==> config.mk <==
export PLATFORM = ihp-sg13g2
export DESIGN_NAME = regfile_wb_arbiter
export DESIGN_NICKNAME = d
export VERILOG_FILES = /design/src/rtl/regfile_wb_arbiter.sv
export SDC_FILE = /design/constraint.sdc
export NUM_CORES = 1
export LEC_CHECK = 0
export CAP_MARGIN = 10
export CORE_ASPECT_RATIO = 1.75
export CORE_MARGIN = 25
export CORE_UTILIZATION = 30
export DETAILED_ROUTE_END_ITERATION = 7
export DONT_BUFFER_PORTS = 1
export PLACE_DENSITY = 0.48
export SYNTH_ARGS = -nofsm -noshare
export SYNTH_HDL_FRONTEND = slang
export SYNTH_SLANG_ARGS = --single-unit
export TNS_END_PERCENT = 5
==> constraint.sdc <==
create_clock -name clk -period 2.8 [get_ports clk]
set_input_delay 0.56 -clock clk [delete_from_list [all_inputs] [get_ports clk]]
set_output_delay 0.56 -clock clk [all_outputs]
set_load 0.05 [all_outputs]
==> src/rtl/regfile_wb_arbiter.sv <==
// Two-port write-back arbiter feeding one register-file write port, with a per-register pending scoreboard.
// Optional WB_ARB_RR_EN: round-robin between requesters; when undefined, requester 0 always wins.
module regfile_wb_arbiter #(
  parameter int unsigned XLEN     = 32,
  parameter int unsigned REG_BITS = 5
) (
  input  logic                clk,
  input  logic                rst,
  input  logic                in_wb0_valid,
  input  logic [REG_BITS-1:0] in_wb0_number,
  input  logic [XLEN-1:0]     in_wb0_value,
  output logic                out_wb0_ready,
  input  logic                in_wb1_valid,
  input  logic [REG_BITS-1:0] in_wb1_number,
  input  logic [XLEN-1:0]     in_wb1_value,
  output logic                out_wb1_ready,
  input  logic                in_issue_valid,
  input  logic [REG_BITS-1:0] in_issue_number,
  input  logic [REG_BITS-1:0] in_reg_number_1,
  input  logic [REG_BITS-1:0] in_reg_number_2,
  output logic                out_busy_1,
  output logic                out_busy_2,
  output logic                out_write_enable,
  output logic [REG_BITS-1:0] out_write_number,
  output logic [XLEN-1:0]     out_write_value
);

  localparam int unsigned NUM_REGS = 1 << REG_BITS;

  logic                ptr_q;
  logic                gnt0;
  logic                gnt1;
  logic                xfer;
  logic                xfer_wr;
  logic [REG_BITS-1:0] sel_num;
  logic [XLEN-1:0]     sel_val;
  logic [NUM_REGS-1:0] pending_q;
  logic [NUM_REGS-1:0] pending_d;

`ifdef WB_ARB_RR_EN
  // Pointer names the port that wins a tie; it moves to the loser after each tie.
  always_ff @(posedge clk or posedge rst) begin
    if (rst) begin
      ptr_q <= 1'b0;
    end else if (in_wb0_valid && in_wb1_valid) begin
      ptr_q <= ~ptr_q;
    end
  end
`else
  assign ptr_q = 1'b0;
`endif

  // Grant is purely a function of the two valids and the tie pointer.
  always_comb begin
    gnt0 = 1'b0;
    gnt1 = 1'b0;
    if (!rst) begin
      if (in_wb0_valid && (!in_wb1_valid || !ptr_q)) begin
        gnt0 = 1'b1;
      end else if (in_wb1_valid) begin
        gnt1 = 1'b1;
      end
    end
  end

  assign out_wb0_ready = gnt0;
  assign out_wb1_ready = gnt1;

  assign xfer    = gnt0 | gnt1;
  assign sel_num = gnt1 ? in_wb1_number : in_wb0_number;
  assign sel_val = gnt1 ? in_wb1_value  : in_wb0_value;
  // Writes to register 0 are accepted but never reach the register file.
  assign xfer_wr = xfer && (sel_num != '0);

  // One-cycle registered write strobe; index and data hold between writes.
  always_ff @(posedge clk or posedge rst) begin
    if (rst) begin
      out_write_enable <= 1'b0;
      out_write_number <= '0;
      out_write_value  <= '0;
    end else begin
      out_write_enable <= xfer_wr;
      if (xfer_wr) begin
        out_write_number <= sel_num;
        out_write_value  <= sel_val;
      end
    end
  end

  // Set is applied after clear so a same-cycle issue keeps the register pending.
  always_comb begin
    pending_d = pending_q;
    if (xfer_wr) begin
      pending_d[sel_num] = 1'b0;
    end
    if (in_issue_valid) begin
      pending_d[in_issue_number] = 1'b1;
    end
    pending_d[0] = 1'b0;
  end

  always_ff @(posedge clk or posedge rst) begin
    if (rst) begin
      pending_q <= '0;
    end else begin
      pending_q <= pending_d;
    end
  end

  assign out_busy_1 = pending_q[in_reg_number_1];
  assign out_busy_2 = pending_q[in_reg_number_2];

endmodule

==> flow_summary.json, run 1 <==
{
  "status": "complete, but fails checks",
  "violations": "max-fanout violations",
  "netlist_area_sq_mm": 0.00764,
  "grt_pass1_wl_mm": 26.0,
  "min_period_ns": 1.98,
  "criticalPathCategory": "input port to output pin",
  "max_cap_viol_count": 0,
  "drive_above_1_share": 0.0698,
  "setup_viol": 0,
  "power_leakage_nw": 1100,
  "clockRootBuffer": "buf_8",
  "worst_hold_path_type": "flop to flop",
  "tightest_slew_ns": 0.707,
  "critPathMaxFanout": 8,
  "antenna_cells": 0,
  "ys_types": 34,
  "max_stage_delay_ns": 0.36,
  "crit_chain": "nand2b_2 > nor2_2 > buf_1 > buf_1",
  "cts_buffer_depth": 2,
  "wl_metal2_mm": 8.73,
  "fin_tns_setup_ns": 0,
  "finalCritPeriodShare": 0.708,
  "synth_top_cell_by_area": "dfrbpq_1",
  "grt_setup_unrepaired": "false",
  "cts_tree": "built",
  "clock_sinks": 69,
  "die-height_um": 261,
  "setup_ws_ns": 0.819,
  "ys_seq_elements": 69,
  "syn-instance-count": 408,
  "initial_core_util": 0.306,
  "syn_nets": 502,
  "pre_cts_ws_ns": 0.767,
  "cp_common_cell": "buf_1",
  "hold_viol": 0,
  "cts_resized": 0,
  "synth_top_flop_cell": "dfrbpq_1",
  "postCtsHoldBufs": 0,
  "die-area_sq_mm": 0.0445,
  "wl_metal4_um": 401,
  "grt_max_degree": 17,
  "drv_fanout": 1,
  "startpoint_type": "input port",
  "viasPerCell": 6.90,
  "syn2layout_area_growth_pct": 7.24,
  "maxSlewViolCount": 0,
  "fillers": 1619,
  "synth_area_leaders": "dfrbpq_1 44%, mux2_1 17%, a21o_1 5.3%",
  "yosys_warnings": 1,
  "firstDrtPassIters": 6,
  "r2r_setup_slack_ns": 2.16,
  "cp.required_ns": 2.24,
  "via_count": 2968,
  "antenna_found_initial": 0,
  "hpwl_mm": 14.6,
  "drtIter0Drc": 117,
  "cts_made_buffers": 17,
  "mostFrequentLayoutCell": "mux2_1",
  "dr_wl_metal3_mm": 8.74,
  "slew_headroom": 0.718,
  "clk_latency_ns": 0.29,
  "pin_count": 136,
  "grt_use_total": 0.0556,
  "cts_setup_buffers": 0,
  "cts.clk_slew.worst_paths_ns": 0.03,
  "grt_overflow_total": 0,
  "end_kind": "output pin",
  "drc": 0,
  "cp_data_arrival_time_ns": 1.42,
  "wl_mm": 17.9,
  "hold_ws_ns": 0.332,
  "fmax_ghz": 0.505,
  "synth_top_area_share": 0.443,
  "drtAntennaViolNets": 0,
  "nets": 515,
  "num_rows": 55,
  "ys_seq_area_frac": 0.443,
  "power_density_mw_per_mm2": 412,
  "io_buffers": 0,
  "layout_common_cells": "72 x mux2_1, 69 x dfrbpq_1, 49 x inv_1, 37 x o21ai_1, 32 x a21o_1",
  "fin_skew_ns": 0,
  "die_width_um": 171,
  "routabilityCongestion": 0.591,
  "grt_pass1_vias": 3159,
  "h-tree-depth": 4,
  "routedWlPerCell_um": 41.6,
  "peakVddDrop_mv": 4.06,
  "core_sq_mm": 0.0249,
  "avgSynthCellArea_sq_um": 18.7,
  "n_tap_cell": 0,
  "cp_slowest_cell": "buf_1"
}
==> synth_stat cells (2+ instances only) <==
master and n:
a22oi_1 11, a21oi_1 7, buf_8 3, inv_1 38, nor4_1 5, nor2_1 8, a21o_1 32, nand2_1 17
nand2b_1 11, a221oi_1 7, buf_2 6, mux4_1 8, nand4_1 6, or2_1 2, mux2_2 6, nor2b_1 13
nand3_1 9, o21ai_1 37, buf_1 15, and2_1 3, nor3_1 8, nand3b_1 2, dfrbpq_1 69, mux2_1 72
buf_16 4
==> routing by layer <==
metal   track usage  share of wire  vias to the layer above
Metal4     0.000695          0.022                        0
Metal3       0.0958           0.49                       59
Metal5            0              0                        -
Metal1            -              -                     1550
Metal2        0.129           0.49                     1359
==> worst max-delay path: cells and delay by family <==
family | cells | cell delay (ns)
buf+inv | 2 | 0.59
simple gates | 2 | 0.26
==> registers in the layout, summed over array words and instances, names as in the netlist <==
register and cells:
out_write_number 5, out_write_enable 1, pending_q 31, out_write_value 32
==> metrics by stage <==
step / utilization / instances / power (mW) / area [sq um]
after floorplan: - / 408 / 2.10 / 7640
after global placement: 0.296 / 402 / 2.17 / 7380
after detailed placement: 0.296 / 402 / 2.17 / 7380
after CTS: 0.328 / 430 / 3.41 / 8190
after global routing: 0.328 / 430 / 3.51 / 8190
final: 0.328 / 430 / 3.38 / 8190
==> where the power goes <==
part	internal, mW	switching (mW)
Clock	0.865	0.357
Sequential	1.56	0.224
Combinational	0.208	0.162
Total	2.63	0.743
==> path summary, 6_finish.rpt <==
path,endpoint,startpoint,depth (start not counted)
min in group asynchronous,pending_q[20],rst,1
max in group asynchronous,out_write_value[30],rst,5
min reg2reg,pending_q[9],pending_q[9],1
max reg2reg,out_write_number[2],out_write_number[2],2
min,pending_q[9],pending_q[9],1
max,out_wb1_ready,rst,4
==> cells by family after synthesis <==
logic type	after synthesis	synth area share
mux	86	0.227
flops	69	0.443
compound gates	95	0.136
buf+inv	66	0.0815
simple gates	92	0.113
==> layout make-up <==
type	instances	area [sq um]	share of cell area
Inverter	38	207	0.0252
Clock buffer	17	749	0.0915
Multi-Input combinational cell	273	3640	0.444
Sequential cell	69	3380	0.413
Timing Repair Buffer	22	160	0.0195
Clock inverter	11	59.9	0.00731
Note: power is estimated with default switching activity, not from simulation.
==> inputs of run 2 (changes only) <==
--- a/config.mk
+++ b/config.mk
@@ -5,13 +5,14 @@
 export SDC_FILE = /design/constraint.sdc
 export NUM_CORES = 1
 export LEC_CHECK = 0
+export ABC_AREA = 1
 export CAP_MARGIN = 10
 export CORE_ASPECT_RATIO = 1.75
 export CORE_MARGIN = 25
 export CORE_UTILIZATION = 30
 export DETAILED_ROUTE_END_ITERATION = 7
 export DONT_BUFFER_PORTS = 1
-export PLACE_DENSITY = 0.48
+export PLACE_DENSITY = 0.5
 export SYNTH_ARGS = -nofsm -noshare
 export SYNTH_HDL_FRONTEND = slang
 export SYNTH_SLANG_ARGS = --single-unit
==> constraint.sdc (replaced) <==
create_clock -name clk -period 1.8 [get_ports clk]
set_input_delay 0.36 -clock clk [delete_from_list [all_inputs] [get_ports clk]]
set_output_delay 0.36 -clock clk [all_outputs]
set_load 0.05 [all_outputs]
==> flow_summary.json, run 2 <==
{
  "routedWlPerCell_um": 30.3,
  "top_regs": "out_write_value: 32 flops, pending_q: 31 flops, out_write_number: 5 flops",
  "io_buffers": 0,
  "registers.top_by_ff_count": "out_write_value",
  "final_util": 0.339,
  "syn2layout_area_growth_pct": 10.6,
  "drtAntennaViolNets": 0,
  "cts.clk_slew.worst_paths_ns": 0.03,
  "critPathMaxFanout": 10,
  "synth_top_cell_by_area": "dfrbpq_1",
  "cts_made_buffers": 17,
  "grt_pass1_wl_mm": 29.0,
  "avgSynthCellArea_sq_um": 13.4,
  "fin_skew_ns": 0,
  "fin_tns_setup_ns": 0,
  "synth_top_area_share": 0.427,
  "die-height_um": 265,
  "cp_data_arrival_time_ns": 1.22,
  "tightest_slew_ns": 0.407,
  "synth_common_cells": "267 x nand2_1, 82 x nand3_1, 69 x dfrbpq_1",
  "drc": 0,
  "die-area_sq_mm": 0.0458,
  "wl_metal2_mm": 9.27,
  "use_metal2": 0.138,
  "max_cap_viol_count": 0,
  "firstDrtPassIters": 4,
  "netlist_area_sq_mm": 0.00792,
  "worst_hold_path_type": "input port to asynchronous set/reset pin",
  "dr_wl_metal3_mm": 9.32,
  "finalCritPeriodShare": 0.879,
  "grt_max_degree": 18,
  "power_leakage_nw": 1100,
  "use_metal3": 0.0956,
  "grt_use_metal4": 0.00206,
  "crit_buf_inv": 3,
  "peakVddDrop_mv": 9.36,
  "layout_common_cells": "267 x nand2_1, 82 x nand3_1, 69 x dfrbpq_1, 52 x inv_1, 40 x buf_1",
  "max_stage_delay_ns": 0.20,
  "yosys_warnings": 1,
  "pin_count": 136,
  "startpoint_type": "input port",
  "core_sq_mm": 0.0258,
  "top_usage_layer": "Metal2",
  "syn_nets": 686,
  "power_density_mw_per_mm2": 603,
  "violations": "max-fanout violations",
  "drtIter0Drc": 212,
  "h-tree-depth": 4,
  "grt_setup_unrepaired": "false",
  "hold_ws_ns": 0.207,
  "yosysMostFrequentCell": "nand2_1",
  "mostFrequentLayoutCell": "nand2_1",
  "cp_common_cell": "nand2_1",
  "ys_seq_elements": 69,
  "ys_seq_area_frac": 0.427,
  "clk_latency_ns": 0.29,
  "die_width_um": 173,
  "largest_register_ff_count": 32,
  "setup_viol": 0,
  "status": "complete, but fails checks",
  "cts_resized": 0,
  "drive_above_1_share": 0.0925,
  "maxSlewViolCount": 0,
  "postCtsHoldBufs": 0,
  "synth_top_flop_cell": "dfrbpq_1",
  "initial_core_util": 0.307,
  "wl_metal4_um": 754,
  "cts_setup_buffers": 0,
  "cp.required_ns": 1.44,
  "cp_slowest_cell": "buf_1",
  "min_period_ns": 1.58,
  "grt_overflow_total": 0,
  "hold_viol": 0,
  "setup_ws_ns": 0.218,
  "cts_buffer_depth": 2,
  "nets": 723,
  "synth_area_leaders": "dfrbpq_1 43%, nand2_1 24%, nand3_1 9.4%",
  "cts_tree": "built",
  "hpwl_mm": 16.4,
  "pre_cts_ws_ns": 0.126,
  "ys_types": 21,
  "fmax_ghz": 0.632,
  "routabilityCongestion": 0.607,
  "grt_pass1_vias": 3924,
  "criticalPathCategory": "input port to output pin",
  "via_count": 3897,
  "drv_fanout": 1,
  "clock_sinks": 69,
  "antenna_cells": 0,
  "crit_family": "simple AND/OR/NAND/NOR gates",
  "viasPerCell": 6.11,
  "n_tap_cell": 0,
  "wl_mm": 19.3,
  "num_rows": 56,
  "antenna_found_initial": 0,
  "grt_use_total": 0.0576,
  "crit_chain": "inv_1 > buf_1 > nor2_1 > nand2_1 > nand3_1 > nand3_1 > nand2_1 > nand2b_1 > nand2_1 > buf_2",
  "slew_headroom": 0.838,
  "end_kind": "output pin",
  "clockRootBuffer": "buf_8",
  "syn-instance-count": 592
}
## run 2: cells by family (layout without fill, tap and decap cells)
logic type | count (synthesis) | in the layout | synth area share
flops | 69 | 69 | 0.427
simple gates | 416 | 416 | 0.422
buf+inv | 72 | 118 | 0.0747
mux | 32 | 32 | 0.0733
compound gates | 3 | 3 | 0.00344
## run 2: final timing paths
check                               startpoint             endpoint  slack, ns  cells past startpoint
setup / recovery            in_reg_number_2[1]           out_busy_2       0.22                     10
hold / removal                             rst  out_write_value[28]       0.21                      1
setup reg to reg           out_write_number[4]  out_write_number[4]       1.19                      2
hold reg to reg                  pending_q[11]        pending_q[11]       0.29                      2
max in group asynchronous                  rst         pending_q[9]       0.87                      4
min in group clk            in_issue_number[3]         pending_q[4]       0.25                      3
## run 2: metrics by stage
stage                     cells  power [mW]  cell area [sq um]
after CTS                   638        5.32               8750
after global routing        638        5.49               8750
final                       638        5.28               8750
after global placement      610        3.40               7950
after floorplan             592        3.22               7920
after detailed placement    610        3.41               7950
## run 2: layout make-up
class | count | area, sq um
multi-input cells | 451 | 3950
clock inverters | 11 | 59.9
clock buffers | 17 | 749
repair buffers | 46 | 370
inverters | 44 | 249
fillers | 1743 | 17100
flip-flops and latches | 69 | 3380
## run 2: per-layer routing
metal,vias up,share of wire
Metal4,0,0.039
Metal3,100,0.48
Metal5,-,0
Metal1,2009,-
Metal2,1788,0.48
## run 2: where the power goes
group / internal [mW] / switching [mW]
clock: 1.35 / 0.550
sequential: 2.46 / 0.357
combinational: 0.230 / 0.335
## run 2: worst register-to-register path, stage delays in order, from the launching register on
cell and delay, ns:
dfrbpq_1 0.36, nand2_2 0.10, nand2_1 0.04
==> inputs of run 3 (changes only) <==
--- a/config.mk
+++ b/config.mk
@@ -13,6 +13,7 @@
 export DETAILED_ROUTE_END_ITERATION = 7
 export DONT_BUFFER_PORTS = 1
 export PLACE_DENSITY = 0.5
+export SETUP_SLACK_MARGIN = 0.3
 export SYNTH_ARGS = -nofsm -noshare
 export SYNTH_HDL_FRONTEND = slang
 export SYNTH_SLANG_ARGS = --single-unit
==> flow_summary.json, run 3 (synthesis results as in run 2) <==
{
  "peakVddDrop_mv": 16.0,
  "fin_skew_ns": 0,
  "min_period_ns": 1.45,
  "criticalPathCategory": "input port to output pin",
  "firstDrtPassIters": 4,
  "setup_ws_ns": 0.348,
  "cp_slowest_cell": "buf_2",
  "registers.top_by_ff_count": "out_write_value",
  "startpoint_type": "input port",
  "die_width_um": 173,
  "cts_made_buffers": 25,
  "drv_fanout": 0,
  "routabilityCongestion": 0.582,
  "fin_tns_setup_ns": 0,
  "core_sq_mm": 0.0258,
  "io_buffers": 0,
  "drc": 0,
  "cp.required_ns": 1.44,
  "status": "completed",
  "cp_data_arrival_time_ns": 1.09,
  "pre_cts_ws_ns": 0.0854,
  "grt_overflow_total": 0,
  "antenna_cells": 0,
  "wl_metal4_um": 759,
  "mostFrequentLayoutCell": "nand2_1",
  "worst_hold_path_type": "input port to asynchronous set/reset pin",
  "fillers": 1740,
  "max_cap_viol_count": 0,
  "power_density_mw_per_mm2": 597,
  "via_count": 3950,
  "grt_pass1_wl_mm": 29.9,
  "viasPerCell": 6.13,
  "grt_use_total": 0.0592,
  "wl_mm": 20.2,
  "power_leakage_nw": 1090,
  "postCtsHoldBufs": 0,
  "cts_buffer_depth": 3,
  "critPathMaxFanout": 17,
  "die-area_sq_mm": 0.0458,
  "largest_register_ff_count": 32,
  "max_stage_delay_ns": 0.12,
  "fmax_ghz": 0.689,
  "initial_core_util": 0.307,
  "clk_latency_ns": 0.28,
  "hold_viol": 0,
  "layout_common_cells": "266 x nand2_1, 82 x nand3_1, 68 x dfrbpq_1, 44 x inv_1, 37 x buf_1",
  "drive_above_1_share": 0.123,
  "die-height_um": 265,
  "wl_metal2_mm": 10.8,
  "finalCritPeriodShare": 0.807,
  "slew_headroom": 0.824,
  "end_kind": "output pin",
  "setup_viol": 0,
  "top_regs": "out_write_value: 32 flops, pending_q: 31 flops, out_write_number: 5 flops",
  "antenna_found_initial": 0,
  "syn2layout_area_growth_pct": 11.8,
  "maxSlewViolCount": 0,
  "pin_count": 136,
  "crit_chain": "inv_2 > buf_2 > nand2_1 > nand3_1 > nand3_1 > nand3_1 > nand2_1 > nand2_1 > nand2_1 > buf_8",
  "cp_common_cell": "nand2_1",
  "num_rows": 56,
  "grt_pass1_vias": 3931,
  "drtIter0Drc": 197,
  "fin_total_pwr_mw": 5.29,
  "tightest_slew_ns": 0.442,
  "clockRootBuffer": "buf_8",
  "n_tap_cell": 0,
  "drtAntennaViolNets": 0,
  "routedWlPerCell_um": 31.3,
  "grt_max_degree": 18,
  "dr_wl_metal3_mm": 8.66,
  "hpwl_mm": 17.1,
  "grt_setup_unrepaired": "true",
  "cts_tree": "built",
  "cts.clk_slew.worst_paths_ns": 0.02,
  "nets": 735,
  "h-tree-depth": 4,
  "clock_sinks": 69,
  "rr_worst_depth": 2
}
[run 3: changes by cell type in the layout (fill, tap and decap cells not counted), sizes merged]
cell | before | now
buf | 63 | 75
inv | 55 | 49
[run 3: final timing paths]
check                           slack, ns                start                   to
worst max-delay path                 0.35   in_reg_number_2[2]           out_busy_2
worst min-delay path                 0.21                  rst         pending_q[1]
worst max register to register       1.19  out_write_number[3]  out_write_number[3]
worst min register to register       0.29        pending_q[11]        pending_q[11]
max in group asynchronous            0.65                  rst  out_write_value[25]
min in group clk                     0.27   in_issue_number[2]        pending_q[10]
[run 3: worst max-delay path, delay by kind of cell]
kind | cells | cell delay [ns]
buffers and inverters | 3 | 0.28
and+or+nand+nor | 7 | 0.43
[run 3: what timing repair did]
item / in CTS / in global routing
setup buffers: 1 / 0
pin swaps: 1 / 0
gates resized for setup: 10 / 9
endpoints found under the setup margin: 3 / 10
[run 3: metal layers]
metal	vias to the layer above	GRT usage	part of all wire
Metal1	2032	-	-
Metal2	1828	0.156	0.53
Metal3	90	0.0883	0.43
Metal4	0	0.00147	0.038
Metal5	-	0	0
[run 3: area by class of cell]
type                    count  area [sq um]  area share
multi-input cells         451          3950       0.447
inverters                  44           259      0.0293
flip-flops and latches     69          3380       0.382
clock buffers              25           764      0.0863
repair buffers             50           466      0.0527
clock inverters             5          27.2     0.00307
[run 3: report_power, final]
part / internal [mW] / switching, mW
sequential: 2.46 / 0.351
clock: 1.34 / 0.557
combinational: 0.243 / 0.336
total: 4.04 / 1.24
[run 3: metrics by stage]
step	utilization	instance area, sq um	instances	hold slack (ns)
finish	0.343	8850	644	0.211
global route	0.343	8850	644	0.194
CTS	0.341	8810	644	0.200
detailed placement	0.309	7980	613	0.281
global placement	0.309	7980	613	0.278
floorplan	-	7930	592	0.265
